### src/rtl/ntsc_tg_ctl.sv
// ntsc_tg_ctl -- NTSC 4fsc progressive (240p) timing sequencer.
//
// Produces the per-sample control set for the composite modulator and the
// pixel requests for the upstream pixel generator.
//
// Ports
//   CK_i      clock (single domain)
//   AR_i      asynchronous reset, active-high
//   CK_EE_i   clock enable; all state advances only when 1
//   RUN_i     1 = run timing, 0 = hold idle
//   DE_o      pixel request (undelayed)
//   PIX_X_o   request column, 0 when DE_o=0
//   PIX_Y_o   request row, 0 when DE_o=0
//   FRAME_o   one enabled-cycle pulse at h=0, v=0 (undelayed)
//   XSYNC_o   0 = sync tip (delayed by PIPE_DLY)
//   BLANK_o   1 = blanking (delayed by PIPE_DLY)
//   BURST_o   1 = burst gate (delayed by PIPE_DLY)
//   XR_o      0 = modulator phase/output reset (delayed by PIPE_DLY)
//   HCNT_o    raw horizontal counter
//   VCNT_o    raw vertical counter
module ntsc_tg_ctl #(
  parameter int H_TOTAL     = 910,
  parameter int V_TOTAL     = 262,
  parameter int ACT_H_START = 160,
  parameter int ACT_H_PIX   = 720,
  parameter int ACT_V_START = 22,
  parameter int ACT_V_LINES = 240,
  parameter int PIPE_DLY    = 2
) (
  input  logic       CK_i,
  input  logic       AR_i,
  input  logic       CK_EE_i,
  input  logic       RUN_i,
  output logic       DE_o,
  output logic [9:0] PIX_X_o,
  output logic [8:0] PIX_Y_o,
  output logic       FRAME_o,
  output logic       XSYNC_o,
  output logic       BLANK_o,
  output logic       BURST_o,
  output logic       XR_o,
  output logic [9:0] HCNT_o,
  output logic [8:0] VCNT_o
);

  localparam logic [9:0] H_LAST    = 10'(H_TOTAL - 1);
  localparam logic [8:0] V_LAST    = 9'(V_TOTAL - 1);
  localparam logic [9:0] AH_FIRST  = 10'(ACT_H_START);
  localparam logic [9:0] AH_LAST   = 10'(ACT_H_START + ACT_H_PIX - 1);
  localparam logic [8:0] AV_FIRST  = 9'(ACT_V_START);
  localparam logic [8:0] AV_END    = 9'(ACT_V_START + ACT_V_LINES);
  // {XSYNC, BLANK, BURST, XR} while idle or in reset
  localparam logic [3:0] IDLE_WORD = 4'b1100;

  typedef enum logic [2:0] {
    EQ_PRE,
    VSYNC,
    EQ_POST,
    VBLANK,
    ACTIVE
  } line_e;

  // Line-type transition, evaluated with the line number being entered.
  function automatic line_e line_next(input line_e cur, input logic [8:0] v);
    line_e nxt;
    nxt = cur;
    case (cur)
      EQ_PRE:  if (v == 9'd3) nxt = VSYNC;
      VSYNC:   if (v == 9'd6) nxt = EQ_POST;
      EQ_POST: if (v == 9'd9) nxt = (v == AV_FIRST) ? ACTIVE : VBLANK;
      VBLANK: begin
        if (v == 9'd0)          nxt = EQ_PRE;
        else if (v == AV_FIRST) nxt = ACTIVE;
      end
      ACTIVE: begin
        if (v == 9'd0)        nxt = EQ_PRE;
        else if (v == AV_END) nxt = VBLANK;
      end
      default: nxt = EQ_PRE;
    endcase
    return nxt;
  endfunction

  logic       run_q, run_d;
  logic [9:0] h_q, h_d;
  logic [8:0] v_q, v_d;
  line_e      line_q, line_d;
  logic       de_q, de_d;
  logic       frame_q, frame_d;
  logic [9:0] pix_x_q, pix_x_d;
  logic [8:0] pix_y_q, pix_y_d;
  logic [3:0] ctl_p0_q, ctl_p0_d;
  logic       sync_low, burst_on, act_h;
  logic [3:0] ctl_out;

  always_comb begin
    run_d  = run_q;
    h_d    = h_q;
    v_d    = v_q;
    line_d = line_q;
    if (!RUN_i) begin
      run_d  = 1'b0;
      h_d    = '0;
      v_d    = '0;
      line_d = EQ_PRE;
    end else if (!run_q) begin
      // first enabled edge after idle restarts the frame at (0,0)
      run_d  = 1'b1;
      h_d    = '0;
      v_d    = '0;
      line_d = EQ_PRE;
    end else if (h_q == H_LAST) begin
      h_d    = '0;
      v_d    = (v_q == V_LAST) ? 9'd0 : v_q + 9'd1;
      line_d = line_next(line_q, v_d);
    end else begin
      h_d    = h_q + 10'd1;
    end

    case (line_d)
      EQ_PRE, EQ_POST: sync_low = (h_d <= 10'd32) ||
                                  ((h_d >= 10'd455) && (h_d <= 10'd487));
      VSYNC:           sync_low = (h_d <= 10'd387) ||
                                  ((h_d >= 10'd455) && (h_d <= 10'd842));
      default:         sync_low = (h_d <= 10'd66);
    endcase

    burst_on = ((line_d == VBLANK) || (line_d == ACTIVE)) &&
               (h_d >= 10'd76) && (h_d <= 10'd111);
    act_h    = (h_d >= AH_FIRST) && (h_d <= AH_LAST);
    de_d     = RUN_i && (line_d == ACTIVE) && act_h;
    frame_d  = RUN_i && (h_d == 10'd0) && (v_d == 9'd0);
    pix_x_d  = de_d ? (h_d - AH_FIRST) : 10'd0;
    pix_y_d  = de_d ? (v_d - AV_FIRST) : 9'd0;
    ctl_p0_d = RUN_i ? {~sync_low, ~de_d, burst_on, 1'b1} : IDLE_WORD;
  end

  // Stage p0: counters, requests and the raw control word
  always_ff @(posedge CK_i or posedge AR_i) begin
    if (AR_i) begin
      run_q    <= 1'b0;
      h_q      <= '0;
      v_q      <= '0;
      line_q   <= EQ_PRE;
      de_q     <= 1'b0;
      frame_q  <= 1'b0;
      pix_x_q  <= '0;
      pix_y_q  <= '0;
      ctl_p0_q <= IDLE_WORD;
    end else if (CK_EE_i) begin
      run_q    <= run_d;
      h_q      <= h_d;
      v_q      <= v_d;
      line_q   <= line_d;
      de_q     <= de_d;
      frame_q  <= frame_d;
      pix_x_q  <= pix_x_d;
      pix_y_q  <= pix_y_d;
      ctl_p0_q <= ctl_p0_d;
    end
  end

  // Stages p1..pPIPE_DLY: control word aligned with the upstream pixel latency
  generate
    if (PIPE_DLY == 0) begin : g_nodly
      assign ctl_out = ctl_p0_q;
    end else begin : g_dly
      logic [3:0] dly_q [PIPE_DLY];
      logic [3:0] dly_d [PIPE_DLY];

      always_comb begin
        dly_d[0] = ctl_p0_q;
        for (int i = 1; i < PIPE_DLY; i++) dly_d[i] = dly_q[i-1];
      end

      always_ff @(posedge CK_i or posedge AR_i) begin
        if (AR_i) begin
          for (int i = 0; i < PIPE_DLY; i++) dly_q[i] <= IDLE_WORD;
        end else if (CK_EE_i) begin
          for (int i = 0; i < PIPE_DLY; i++) dly_q[i] <= dly_d[i];
        end
      end

      assign ctl_out = dly_q[PIPE_DLY-1];
    end
  endgenerate

  assign DE_o    = de_q;
  assign FRAME_o = frame_q;
  assign PIX_X_o = pix_x_q;
  assign PIX_Y_o = pix_y_q;
  assign HCNT_o  = h_q;
  assign VCNT_o  = v_q;
  assign XSYNC_o = ctl_out[3];
  assign BLANK_o = ctl_out[2];
  assign BURST_o = ctl_out[1];
  assign XR_o    = ctl_out[0];

endmodule

### config.mk
export PLATFORM = ihp-sg13g2
export DESIGN_NAME = ntsc_tg_ctl
export DESIGN_NICKNAME = d
export VERILOG_FILES = /design/src/rtl/ntsc_tg_ctl.sv
export SDC_FILE = /design/constraint.sdc
export NUM_CORES = 1
export LEC_CHECK = 0
export BUFFER_PORTS_ARGS = -buffer_cell sg13g2_buf_2
export CORE_MARGIN = 17
export CORE_UTILIZATION = 54
export DETAILED_ROUTE_END_ITERATION = 8
export PLACE_DENSITY = 0.79
export SKIP_CTS_REPAIR_TIMING = 1
export SYNTH_ARGS = -nofsm -noshare
export SYNTH_HDL_FRONTEND = slang
export SYNTH_SLANG_ARGS = --single-unit
### constraint.sdc
create_clock -name CK_i -period 1.85 [get_ports CK_i]
set_clock_uncertainty 0.1 [all_clocks]
set_input_delay 0.185 -clock CK_i [delete_from_list [all_inputs] [get_ports CK_i]]
set_output_delay 0.185 -clock CK_i [all_outputs]
set_load 0.02 [all_outputs]
### After elaboration in Yosys (flattened, before gate mapping)

Index checks and enable logic that the tools add are counted.

| storage, ports and cells | value |
|---|---|
| input bits | 4 |
| word-level logic and storage cells | 84 |
| register bits after elaboration | 56 |

| cells by class | value |
|---|---|
| magnitude comparators | 10 |
| muxes and demuxes | 24 |
| add/sub/neg operators | 4 |
| equal/unequal tests | 15 |
| reductions and logical operators | 18 |
| bitwise gates (word level) | 2 |

Operators by type and width:

| cell | number |
|---|---|
| 9-bit two-way mux | 5 |
| 10-bit two-way mux | 4 |
| 3-bit two-way mux | 11 |
| 10-bit less-or-equal comparator (second input constant) | 2 |
| 10-bit by 7-bit less-or-equal comparator with 1-bit output (second input constant) | 2 |
| 10-bit by 9-bit less-or-equal comparator with 1-bit output (second input constant) | 2 |
| 9-bit equality test (second input constant) | 2 |
| 9-bit zero test | 2 |
| 3-bit one-hot mux with 5 select lines | 1 |
| 3-bit by 2-bit equality test with 1-bit output (second input constant) | 4 |
| 10-bit by 1-bit adder with 10-bit output (second input constant) | 1 |
| 10-bit equality test (second input constant) | 1 |
| 10-bit by 7-bit greater-or-equal comparator with 1-bit output (second input constant) | 1 |
| 10-bit by 8-bit greater-or-equal comparator with 1-bit output (second input constant) | 1 |
| 10-bit by 9-bit greater-or-equal comparator with 1-bit output (second input constant) | 1 |
| 10-bit by 6-bit less-or-equal comparator with 1-bit output (second input constant) | 1 |
| 10-bit zero test | 1 |
| 10-bit by 8-bit subtractor with 10-bit output (second input constant) | 1 |
| 9-bit by 1-bit adder with 9-bit output (second input constant) | 1 |
| 9-bit by 2-bit equality test with 1-bit output (second input constant) | 1 |
| 9-bit by 3-bit equality test with 1-bit output (second input constant) | 1 |
| 9-bit by 4-bit equality test with 1-bit output (second input constant) | 1 |
| 9-bit by 5-bit equality test with 1-bit output (second input constant) | 1 |
| 1-bit logical AND | 9 |
| 10 further kinds | 16 |

### Logic depth before layout (Yosys ltp)

Gate-level depths: netlist (run 1).

| depth | value |
|---|---|
| depth in word-level cells | 14 |
| depth in mapped cells | 14 |

### Least setup slack after synthesis (run 1)

OpenSTA, ideal clock, no wires.

| timing | value |
|---|---|
| kind | register to register |
| start | register h_q[4], in the netlist HCNT_o[4] |
| end | register pix_y_q[6], in the netlist PIX_Y_o[6] |
| data arrival time | 1.669 ns |
| clock period less this slack | 1.890 ns |
| path slack | -0.040 ns |
| stages on the path, launching flop included | 14 |
| setup time | 0.122 ns |
| data required time | 1.628 ns |
| buffers on the path | 4 |
| cell sequence | dfrbpq_1 buf_16 nor3_2 and4_1 buf_8 nor2_2 buf_8 a221oi_1 a21oi_2 o21ai_1 buf_4 nor2b_2 xnor2_1 o21ai_1 |

| between the ends | value |
|---|---|
| word-level cells in the longest chain between the ends | 8 |

Ends and longest elaborated chain:

| item | RTL line | source |
|---|---|---|
| from (decl) | 85 | `logic [9:0] h_q, h_d;` |
| from (signal assigned) | 142 | `h_q <= '0;` |
| from (signal assigned) | 152 | `h_q <= h_d;` |
| 10-bit by 1-bit adder with 10-bit output or 10-bit equality test (tied branches) | 117, 112 |  |
| 10-bit two-way mux or 3-bit two-way mux (tied branches) | 112 | `end else if (h_q == H_LAST) begin` |
| 10-bit two-way mux or 3-bit two-way mux (tied branches) | 106 | `end else if (!run_q) begin` |
| 10-bit two-way mux or 3-bit two-way mux (tied branches) | 101 | `if (!RUN_i) begin` |
| 10-bit by 8-bit greater-or-equal comparator with 1-bit output, or another cell as far along | 130 | `act_h = (h_d >= AH_FIRST) && (h_d <= AH_LAST);` |
| 1-bit logical AND, on equally long branches | 130, 131 |  |
| 1-bit logical AND | 131 | `de_d = RUN_i && (line_d == ACTIVE) && act_h;` |
| 9-bit two-way mux * | 134 | `pix_y_d = de_d ? (v_d - AV_FIRST) : 9'd0;` |
| to (signal assigned) | 158 | `pix_y_q <= pix_y_d;` |
| to (decl) | 91 | `logic [8:0] pix_y_q, pix_y_d;` |

Mark *: on every way between the ends. The rest lies on a longest branch, timed or not.
A chain may end at the register's enable or synchronous reset.

### Worst setup path after layout (run 1)

| timing | value |
|---|---|
| start | register v_q[0], in the netlist VCNT_o[0] |
| end | register pix_x_q[6], in the netlist PIX_X_o[6] |

| between the ends | value |
|---|---|
| word-level cells in the longest chain between the ends | 13 |

Ends and longest elaborated chain:

| item | RTL line | source |
|---|---|---|
| from (decl) | 86 | `logic [8:0] v_q, v_d;` |
| from (signal assigned) | 153 | `v_q <= v_d;` |
| 9-bit by 1-bit adder with 9-bit output or 9-bit equality test (tied branches) | 114 | `v_d = (v_q == V_LAST) ? 9'd0 : v_q + 9'd1;` |
| 9-bit two-way mux * | 114 |  |
| 9-bit equality test or 9-bit by 5-bit equality test with 1-bit output (tied branches) | 77, 70, 73 |  |
| 3-bit two-way mux, on equally long branches | 77, 70, 73 |  |
| 3-bit two-way mux, on equally long branches | 76, 70, 72 |  |
| 3-bit one-hot mux with 5 select lines * | 67 | `case (cur)` |
| 3-bit two-way mux * | 112 |  |
| 3-bit two-way mux * | 106 |  |
| 3-bit two-way mux * | 101 |  |
| 3-bit equality test * | 131 |  |
| 1-bit logical AND * (2 in a row) | 131 |  |
| 10-bit two-way mux * | 133 | `pix_x_d = de_d ? (h_d - AH_FIRST) : 10'd0;` |
| to (signal assigned) | 157 | `pix_x_q <= pix_x_d;` |
| to (decl) | 90 | `logic [9:0] pix_x_q, pix_x_d;` |

Marked as above.

==> results of run 1 <==
## metal layers
metal	routed length (um)	global-route usage	part of all wire	vias to the layer above
Metal1	-	-	-	1884
Metal2	7210	0.226	0.49	1758
Metal3	6580	0.147	0.45	189
Metal4	916	0.00478	0.062	7
Metal5	44	0	0.0030	-
## Yosys cell counts (9+ instances only)
cell type / instances / area (um^2)
sg13g2_a21oi_1: 25 / 227
sg13g2_and2_1: 10 / 90.7
sg13g2_buf_1: 22 / 160
sg13g2_buf_2: 12 / 109
sg13g2_dfrbpq_1: 55 / 2690
sg13g2_inv_1: 19 / 103
sg13g2_mux2_1: 13 / 236
sg13g2_nand2_1: 62 / 450
sg13g2_nand2b_1: 9 / 81.6
sg13g2_nand3_1: 14 / 127
sg13g2_nand4_1: 17 / 185
sg13g2_nor2_1: 29 / 210
sg13g2_nor3_1: 13 / 118
sg13g2_o21ai_1: 62 / 562
sg13g2_xnor2_1: 18 / 261
## tightest hold or removal path, stage by stage
cell and delay [ns]:
sg13g2_buf_2 0.07, sg13g2_nand2_1 0.08, sg13g2_o21ai_1 0.06
## flip-flops by register name, summed over array words and instances (netlist names), 3 cells and up
register	flops
HCNT_o	10
PIX_X_o	10
PIX_Y_o	9
VCNT_o	9
ctl_out	4
ctl_p0_q	4
g_dly.dly_d	4
line_q	3
## logic make-up after synthesis
logic type / share of synthesized area
simple gates: 0.265
compound gates: 0.160
buf+inv: 0.0925
flops: 0.402
xor+xnor: 0.0455
mux: 0.0352
## metrics by stage
step	power, mW	std cells	setup slack [ns]
after floorplan	1.77	458	-0.0168
after global placement	1.82	547	0.0344
after detailed placement	1.83	547	-0.00218
after CTS	2.30	562	-0.0308
after global routing	2.37	589	-0.119
final	2.31	589	0.0168
## where the power goes
part           total (mW)  internal [mW]  switching, mW
clock               0.491          0.212          0.278
sequential           1.65           1.63         0.0155
combinational       0.169         0.0607          0.108
total                2.31           1.90          0.402
## worst max path at each step
stage	end	depth (start not counted)	slack, ns
detailed placement	PIX_Y_o[1]	11	-0.002
finish	PIX_X_o[6]	13	0.02
global route	PIX_X_o[9]	13	-0.12
CTS	PIX_Y_o[1]	11	-0.03
floorplan	PIX_Y_o[6]	13	-0.02
global placement	PIX_Y_o[7]	11	0.03
## final cells by class
cell class	count	area share
clock inverters	1	0.000698
flip-flops and latches	55	0.349
inverters	19	0.0133
multi-input cells	340	0.442
clock buffers	14	0.0214
repair buffers	160	0.174
==> flow_results.org, run 1 <==
** Finish
- FF/Latch Area :: 0.00272 mm^2
- The filler cells instantiated in the layout total 624.
- The library cells used most frequently in the layout, excluding fill and tap cells, are sg13g2_buf_1 (96), sg13g2_buf_2 (63), sg13g2_o21ai_1 (62), sg13g2_nand2_1 (61), sg13g2_dfrbpq_1 (42).
- At the end of the flow the core is filled with cells to 0.664.
- Summing all multi-input logic gate instances after layout gives 0.00344 mm^2.
- The number of antenna diodes in the final layout is 0.
- Proportion of layout cells with a drive suffix above 1 :: 0.194
- The area growth from synthesis to layout is 16.2%.
- Leaving out fill and tap cells, the most frequent cell in the layout is sg13g2_buf_1.
- Post-Layout Inst Area :: 0.00779 mm^2
- NumNets Final :: 589

** GRT
- Total routing usage reported by global routing :: 0.0918
- Initial antenna violation count :: 0
- Summed over all layers, the global routing overflow is 0.
- Entering global routing, the biggest net connects 9 pins.
- The first global-routing pass estimated 22900 um of wire.
- Vias in the first global route :: 3641

** Worst setup path
- Measured in cells, the most critical reg-to-reg path has a length of 13.
- FF-to-FF setup slack :: 0.02 ns
- By startpoint and endpoint, the worst setup path is classified as flip-flop to flip-flop.
- Cell with the biggest individual delay on the critical path :: sg13g2_dfrbpq_2
- Grouping stages by cell kind, the critical path spends the most delay in simple AND/OR/NAND/NOR gates.
- List of cells traversed by the critical path :: nor2b_2, buf_2, nand4_1, buf_1, nor3_2, o21ai_1, nor2_2, a22oi_1, inv_1, nand4_1, buf_4, buf_8, o21ai_1
- Beginning of the critical path :: VCNT_o[0]
- For this run, the slowest stage of the critical path takes 0.21 ns.
- Crit path DAT :: 1.84 ns
- The worst setup path is launched from a flip-flop.
- STA puts the critical path data required time at 1.86 ns.
- Crit end category :: flip-flop
- The worst register-to-register path begins at VCNT_o[0].
- Together, buffers and inverters on the worst path number 5.
- Worst flop-to-flop path endpoint :: PIX_X_o[6]
- Highest fanout seen on the critical path :: 8

** STA
- Period Utilization, post-route :: 0.991
- Slew at the pin closest to its max-slew limit :: 0.256 ns
- The max-fanout violation count is 0.
- TNS Setup :: 0 ns
- Setup violations remaining at the end of the flow were counted as 0.
- The number of failing hold endpoints at the final stage was 0.
- For this run, the top clock speed supported by timing is 545 MHz.
- The total count of max-transition violations in the final report came to 0.
- Post-route minimum period :: 1.83 ns
- Across all hold checks on the routed design, the worst slack comes to 0.0779 ns.
- Setup repair after global routing could not meet its margin everywhere.
- Relative slew slack :: 0.898

** Drt
- The first detailed-routing pass ran for 5 iterations.
- Wire length per cell after detailed routing :: 25.0 um
- Drt total wl :: 14800 um
- The first routing iteration left 381 violations.
- In the routed layout, each cell is associated on average with a via count of 6.52.
- Final ANT Viol Nets :: 0
- DRC violations left :: 0
- For this block, the via count after detailed routing is 3838.

** Synthesis
- Avg Synthesized Cell Area :: 14.6 um^2
- Synthesis inferred 55 register bits.
- For this run, the number of Yosys warnings is 1.
- When the netlist entered floorplanning its net count stood at 462.
- Most instantiated flip-flop cell in the synthesis netlist :: sg13g2_dfrbpq_1
- Of the synthesized area, sequential elements account for 0.402.
- In this run, distinct cell masters in the synthesized netlist total 36.
- The cell count after synthesis came out at 458.
- Mapped cell area :: 0.00671 mm^2

** Clocking
- TritonCTS built the clock tree.
- The H-tree was split into 3 levels.
- Clock-pin slew on the worst setup and hold paths :: 0.06 ns
- Clock buffer depth :: 2
- Worst skew pair latency :: 0.24 ns
- The root buffer cell chosen for the clock tree is sg13g2_buf_4.
- The number of clock buffers added by TritonCTS is 9.
- Total number of clock tree sinks :: 55

** Floorplanning
- Die height :: 145 um
- The die covers 0.0212 mm^2.
- Width of the chip :: 145 um
- During I/O placement, the number of pins put on the boundary was 48.
- Effective utilization at floorplan :: 0.571
- Tap insertion was completed with 0 tapcells.
- Placement Rows :: 28
- Area of the core :: 0.0117 mm^2

** Min path
- End of the worst hold path :: ctl_p0_q[0]
- The worst hold path was traced through 3 stages.
- Startpoint of the tightest hold check path :: CK_EE_i
- Type of the worst min-delay path :: primary input to flip-flop

** Placement
- At the end of routability-driven placement, the weighted congestion stood at 0.514.
- After detailed placement, the total cell area comes to 0.00727 mm^2.
- Final HPWL DP :: 11300 um
- Input and output buffers added on the ports amount to 47.

** Power and ir drop
- Power density cells :: 296 mW/mm^2
- The worst-case IR drop observed on VDD is 3.78 mV.
- Leak :: 282 nW

** Job
- Max-Cap Viols :: 0

** Status
- The flow ran to the end, and the final reports show no timing, DRC or antenna violations.
(Power assumes the default switching activity.)
==> inputs of run 2 (changes only) <==
--- a/config.mk
+++ b/config.mk
@@ -6,9 +6,10 @@
 export NUM_CORES = 1
 export LEC_CHECK = 0
+export ABC_AREA = 1
 export BUFFER_PORTS_ARGS = -buffer_cell sg13g2_buf_2
 export CORE_MARGIN = 17
-export CORE_UTILIZATION = 54
+export CORE_UTILIZATION = 53
 export DETAILED_ROUTE_END_ITERATION = 8
-export PLACE_DENSITY = 0.79
+export PLACE_DENSITY = 0.78
 export SKIP_CTS_REPAIR_TIMING = 1
 export SYNTH_ARGS = -nofsm -noshare
--- a/constraint.sdc
+++ b/constraint.sdc
@@ -3,3 +3,3 @@
 set_input_delay 0.185 -clock CK_i [delete_from_list [all_inputs] [get_ports CK_i]]
 set_output_delay 0.185 -clock CK_i [all_outputs]
-set_load 0.02 [all_outputs]
+set_load 0.005 [all_outputs]
==> flow_results.org, run 2 <==
** Drt
- Dividing the detail-routed wire length by the instance count gives 20.4 um.
- DRC violations left :: 0
- Number of detailed-routing iterations run before antenna repair :: 4
- Iter 0 DRT Violations :: 207
- Across all layers, the routed design uses 3428 vias.
- Drt total wl :: 12500 um
- In the routed layout, each cell is associated on average with a via count of 5.60.
- Final ANT Viol Nets :: 0

** Floorplanning
- The floorplan has 27 rows.
- The total area inside the core boundary comes to 0.0109 mm^2.
- From left edge to right edge, the die measures 142 um.
- For this design the top-level I/O count stands at 48.
- Die height :: 142 um
- The flow inserted 0 tap cells.
- For this configuration, the core starts out at a cell density of 0.561.
- The floorplan step defined a die boundary enclosing 0.0200 mm^2.

** Finish
- NumNets Final :: 617
- Syn-to-layout area delta :: 21.9%
- Leaving out fill and tap cells, the most frequent cells in the layout are sg13g2_buf_1 (105), sg13g2_nand2_1 (76), sg13g2_inv_1 (63), sg13g2_dfrbpq_1 (51), sg13g2_buf_2 (51).
- Total of fill cells in the finished design :: 579
- Summing all multi-input logic gate instances after layout gives 0.00300 mm^2.
- Number of standard cells in the final layout excluding fillers :: 612
- FF/Latch Area :: 0.00270 mm^2
- 0 antenna diodes ended up in the layout.
- Leaving out fill and tap cells, the most frequent cell in the layout is sg13g2_buf_1.
- Proportion of layout cells with a drive suffix above 1 :: 0.208

** Synthesis
- Number of instances in the synthesized netlist :: 455
- Yosys top cell by area :: sg13g2_dfrbpq_1
- After synthesis the netlist holds a flip-flop and latch count of 55.
- Mapped cell area :: 0.00613 mm^2
- Top cell types by occurrence after synthesis :: sg13g2_nand2_1 (79), sg13g2_inv_1 (62), sg13g2_dfrbpq_1 (55), sg13g2_o21ai_1 (47), sg13g2_nor2_1 (41)
- When the netlist entered floorplanning its net count stood at 459.
- Top cells by area, synth :: sg13g2_dfrbpq_1 (44%), sg13g2_nand2_1 (9.3%), sg13g2_o21ai_1 (7.0%)
- Avg Synthesized Cell Area :: 13.5 um^2
- Yosys instantiated no cell more often than sg13g2_nand2_1.
- Sequential fraction of the synthesis area :: 0.439
- Post-synthesis cell type count :: 30
- Most instantiated flip-flop cell in the synthesis netlist :: sg13g2_dfrbpq_1
- Post-synth top area share :: 0.439
- For this run, the number of Yosys warnings is 1.

** STA
- The max-fanout violation count came to 0.
- Max frequency :: 511 MHz
- RSZ-0062 raised after global routing :: yes
- The total count of max-transition violations in the final report is 0.
- At the pin with the least slew margin, the transition time is 0.237 ns.
- Hold is met by 0.104 ns.
- Setup violations remaining at the end of the flow were counted as 16.
- Setup slack on the critical path of the routed design comes to -0.107 ns.
- After layout, the minimum clock period comes to 1.96 ns.
- In the finished design, the share of the clock period the worst path needs comes to 1.06.
- The worst pin sits at a relative slew slack of 0.905.
- The number of failing hold endpoints at the final stage was 0.

** GRT
- The initial antenna violation count was 0.
- Entering global routing, the biggest net connects 9 pins.
- First-pass GRT wire length :: 20200 um
- Total routing usage reported by global routing :: 0.0873
- After global routing the overflow that remains totals 0.
- Vias in the first global route :: 3443

** Power and ir drop
- Power comes to 2.43 mW.
- IR analysis of the VDD net gives a maximum drop of 5.87 mV.
- Leak :: 248 nW
- Power density cells :: 325 mW/mm^2

** Placement
- Buffers placed on the I/O ports in this run total 47.
- The HPWL after detailed placement is 10300 um.
- Number of cells after detailed placement :: 591
- Routability-driven placement finished with a final weighted congestion of 0.477.

** Worst setup path
- At the worst endpoint, the arrival time is 1.96 ns.
- STA classifies the critical path startpoint as a flip-flop.
- Endpoint required time on the critical path :: 1.85 ns
- The critical path is of the flip-flop to flip-flop type.
- Crit end category :: flip-flop
- Highest fanout seen on the critical path :: 6

** Min path
- The min-delay analysis places its worst path in the category primary input to async pin.

** Clocking
- Clock-pin slew on the worst setup and hold paths :: 0.06 ns
- Worst skew pair latency :: 0.24 ns
- The clock net in this run drives a total of 55 sinks.
- H-tree level count :: 3
- The clock passes through at most 2 buffers.
- Buffer cell driving the clock tree root :: sg13g2_buf_4
- TritonCTS clock tree :: done
- Number of clock buffers inserted by TritonCTS :: 9

** Status
- The run finished, with violations left.
- The final reports fail on negative setup slack.

** Job
- Max-cap violations in this run came to 0.
-- run 2: worst max-delay path, stage by stage (launching register included) --
cell and delay, ns:
sg13g2_dfrbpq_2 0.22, sg13g2_nand3_1 0.13, sg13g2_nor3_2 0.17, sg13g2_nand4_1 0.18
sg13g2_nand2_2 0.09, sg13g2_nand3_1 0.11, sg13g2_nand2_1 0.06, sg13g2_nand2_2 0.05
sg13g2_nor2_2 0.08, sg13g2_nand2_2 0.06, sg13g2_nand2_2 0.04, sg13g2_nand2_2 0.05
sg13g2_nor2_2 0.06, sg13g2_nand2_2 0.07, sg13g2_nor2_2 0.14, sg13g2_buf_1 0.12
sg13g2_nand2_1 0.05, sg13g2_o21ai_1 0.04
-- run 2: kinds of logic (layout without fill, tap and decap cells) --
group / Yosys count / in the layout / synth area share
flip-flops: 55 / 55 / 0.439
buffers and inverters: 78 / 235 / 0.0796
AND/OR/NAND/NOR: 223 / 223 / 0.315
AO/OA/AOI/OAI: 84 / 84 / 0.129
multiplexers: 2 / 2 / 0.00592
XOR/XNOR: 13 / 13 / 0.0308
-- run 2: final cells by class --
class / count / area share
multi-input cells: 322 / 0.402
flip-flops and latches: 55 / 0.361
repair buffers: 157 / 0.167
inverters: 68 / 0.0515
clock buffers: 9 / 0.0175
clock inverters: 1 / 0.000728
-- run 2: per-layer routing --
metal / wire length (um) / track usage
Metal5: 0 / 0
Metal4: 504 / 0.000927
Metal3: 5620 / 0.144
Metal2: 6390 / 0.212
-- run 2: path summary, 6_finish.rpt --
path | cells after the start | from | endpoint | slack (ns)
max | 17 | VCNT_o[2] | PIX_X_o[7] | -0.11
min | 2 | AR_i | ctl_out[0] | 0.10
max reg2reg | 17 | VCNT_o[2] | PIX_X_o[7] | -0.11
min reg2reg | 2 | PIX_X_o[0] | PIX_X_o[0] | 0.19
max in group asynchronous | 4 | AR_i | VCNT_o[8] | 0.98
min in group CK_i | 4 | RUN_i | ctl_p0_q[0] | 0.14
-- run 2: power breakdown --
part	switching, mW	total [mW]	internal [mW]
Clock	0.251	0.432	0.181
Sequential	0.0282	1.69	1.66
Combinational	0.180	0.301	0.121
Total	0.459	2.43	1.97
-- run 2: metrics by stage --
step                instance area, um^2  setup WS, ns  utilization  TNS (ns)
global route                       7470        -0.289        0.684     -5.24
CTS                                7330        -0.139        0.671     -2.01
floorplan                          6130       0.00570            -         0
finish                             7470        -0.107        0.684     -1.27
global placement                   7190       -0.0880        0.659     -1.05
detailed placement                 7190        -0.109        0.659     -1.38
==> inputs of run 3 (changes only) <==
- CORE_ASPECT_RATIO: default -> 1.25
- CORE_UTILIZATION: 53 -> 47
- CTS_BUF_LIST: default -> sg13g2_buf_4
- PLACE_DENSITY: 0.78 -> 0.71
==> flow_results.org, run 3 (synthesis gave the netlist of run 2 again) <==
** Finish
- Compared with the post-synthesis result, the final layout area differs by 23.3%.
- The layout has 741 filler cells.
- Antenna diode count :: 0
- Commonest non-fill, non-tap cells in the layout :: sg13g2_buf_1 (100), sg13g2_nand2_1 (76), sg13g2_inv_1 (61), sg13g2_buf_2 (58), sg13g2_dfrbpq_1 (52)
- Most common library cell in the layout ignoring fill and taps :: sg13g2_buf_1
- Utilization after layout :: 0.596
- In the final design database the tool counted 622 nets.
- In the final layout, the share of cells above drive strength 1 is 0.225.

** Drt
- DRC violations left :: 0
- Wire length per cell after detailed routing :: 20.8 um
- The final route contains 3430 vias.
- In this run the remaining antenna-violating nets after routing total 0.
- The routed design has 12800 um of wire.
- Number of detailed-routing iterations run before antenna repair :: 4
- Iter 0 DRT Violations :: 210
- In the routed layout, each cell is associated on average with a via count of 5.56.

** GRT
- Global route total overflow :: 0
- Entering global routing, the biggest net connects 9 pins.
- Vias in the first global route :: 3445
- The first global-routing pass estimated 20800 um of wire.
- Total routing usage reported by global routing :: 0.0819
- Initial antenna violation count :: 0

** STA
- Post-route minimum period :: 1.97 ns
- Max-fanout violation count :: 0
- Setup violations remaining at the end of the flow were counted as 23.
- Dividing the final minimum period by the clock period gives 1.06.
- In this run the tightest slew margin relative to its limit is 0.904.
- Minimum hold slack :: 0.0455 ns
- Setup repair after global routing could not meet its margin everywhere.
- For the pin with the worst max-slew slack, the measured transition is 0.239 ns.
- Endpoints failing hold :: 0
- Max frequency :: 509 MHz
- TNS Setup :: -1.73 ns
- Final worst setup slack :: -0.117 ns
- Final Max Slew Viols :: 0

** Min path
- The worst hold path begins at CK_EE_i.
- Type of the worst min-delay path :: primary input to flip-flop
- Number of cells traversed by the worst hold path :: 2
- The worst hold path terminates at ctl_out[3].

** Power and ir drop
- Maximum VDD drop :: 4.12 mV
- Of the total power, the share spent switching nets is 0.188.
- Switching Power :: 0.455 mW
- For this design the ratio of total power to cell area is 321 mW/mm^2.
- Leak :: 348 nW
- Clock power share :: 0.177
- The share of total power dissipated in combinational logic is 0.125.
- Of the total power, registers draw 0.697.
- Total power for the finished layout comes to 2.42 mW.
- Total internal power :: 1.97 mW

** Clocking
- H-tree level count :: 3
- Total number of clock tree sinks :: 55
- In this run, CTS created clock tree buffers numbering 9.
- Buffer cell driving the clock tree root :: sg13g2_buf_4
- Worst skew pair latency :: 0.24 ns
- Clock-pin slew was measured on the worst setup and hold paths at 0.06 ns.
- The clock passes through at most 2 buffers.
- TritonCTS built the clock tree.

** Worst setup path
- Worst reg-to-reg path cell count :: 18
- Cell family with most CP delay :: simple AND/OR/NAND/NOR gates
- Worst flop-to-flop path endpoint :: PIX_Y_o[7]
- The worst setup path is of the flip-flop to flip-flop kind.
- Walking the worst path, the cells encountered are nand3_1, nor3_2, nand4_1, nand2_2, buf_1, nand2_2, nor2_1, nand3b_1, nand2_2, nand2_2, nand2_2, nand2_2, nor2_2, nand2_2, nor2_2, buf_8, nand2_1, o21ai_1.
- Data arrives at the worst endpoint at 1.97 ns.
- The critical path contains buffers and inverters numbering 2 combined.
- Most Frequent Cell on Critical Path :: sg13g2_nand2_2
- WP depth :: 18
- Cell with the biggest individual delay on the critical path :: sg13g2_dfrbpq_2
- Delay of the slowest cell on the worst path :: 0.21 ns
- STA classifies the critical path startpoint as a flip-flop.
- For flop-to-flop paths, the worst setup slack is -0.12 ns.
- Data on the critical path is required at its endpoint by 1.85 ns.
- Of all nets on the critical path, the largest fanout is 8.
- Crit end category :: flip-flop
- The worst register-to-register path begins at VCNT_o[0].

** Floorplanning
- The flow inserted 0 tap cells.
- Total Die Area :: 0.0220 mm^2
- Die height :: 162 um
- Total I/O pin count :: 48
- From left edge to right edge, the die measures 136 um.
- The region available for standard cell placement spans 0.0127 mm^2.
- The initial utilization of the core area, before any placement, comes to 0.483.
- Placement Rows :: 33

** Status
- Run status :: finished, violations left
- The final reports fail on negative setup slack.

** Placement
- In this run the tool buffered the top-level ports with 47 buffer cells.
- Placer Congestion :: 0.488
- Final HPWL DP :: 10300 um

** Job
- The tool flagged a number of max-cap violations equal to 0.
==> run 3: changes by cell type in the layout (fill, tap and decap cells not counted), moves of 2 or more <==
cell,change
sg13g2_buf_4,+2
sg13g2_inv_2,+2
sg13g2_inv_1,-2
sg13g2_buf_1,-5
sg13g2_buf_2,+7
==> run 3: how the worst max path moves through the flow <==
stage / from / to / slack [ns]
floorplan: VCNT_o[0] / PIX_Y_o[5] / 0.006
global placement: VCNT_o[2] / PIX_Y_o[6] / -0.04
detailed placement: VCNT_o[0] / PIX_Y_o[7] / -0.08
CTS: VCNT_o[0] / PIX_Y_o[7] / -0.12
global route: VCNT_o[2] / PIX_Y_o[7] / -0.22
finish: VCNT_o[0] / PIX_Y_o[7] / -0.12
==> run 3: area by class of cell <==
class	instances	area, um^2	share of cell area
Clock inverter	1	5.44	0.000720
Timing Repair Buffer	162	1330	0.176
Sequential cell	55	2700	0.357
Inverter	68	388	0.0514
Clock buffer	9	131	0.0173
Multi-Input combinational cell	322	3010	0.398
==> run 3: through the flow <==
stage	area, um^2	cells	worst slack (ns)
CTS	7360	601	-0.123
finish	7560	617	-0.117
floorplan	6130	455	0.00570
global placement	7220	591	-0.0351
global route	7560	617	-0.217
detailed placement	7220	591	-0.0795
==> run 3: power by group through the flow <==
stage	logic (mW)	registers [mW]	clock network (mW)
final	0.304	1.69	0.430
after global routing	0.342	1.69	0.482
after CTS	0.293	1.69	0.446
after detailed placement	0.291	1.71	0
after global placement	0.287	1.71	0
after floorplan	0.161	1.72	0
==> run 3: routing by layer <==
layer	wire (um)	global-route usage	share of wire
Metal3	4940	0.119	0.38
Metal5	49	0	0.0038
Metal4	525	0.00165	0.041
Metal2	7330	0.216	0.57
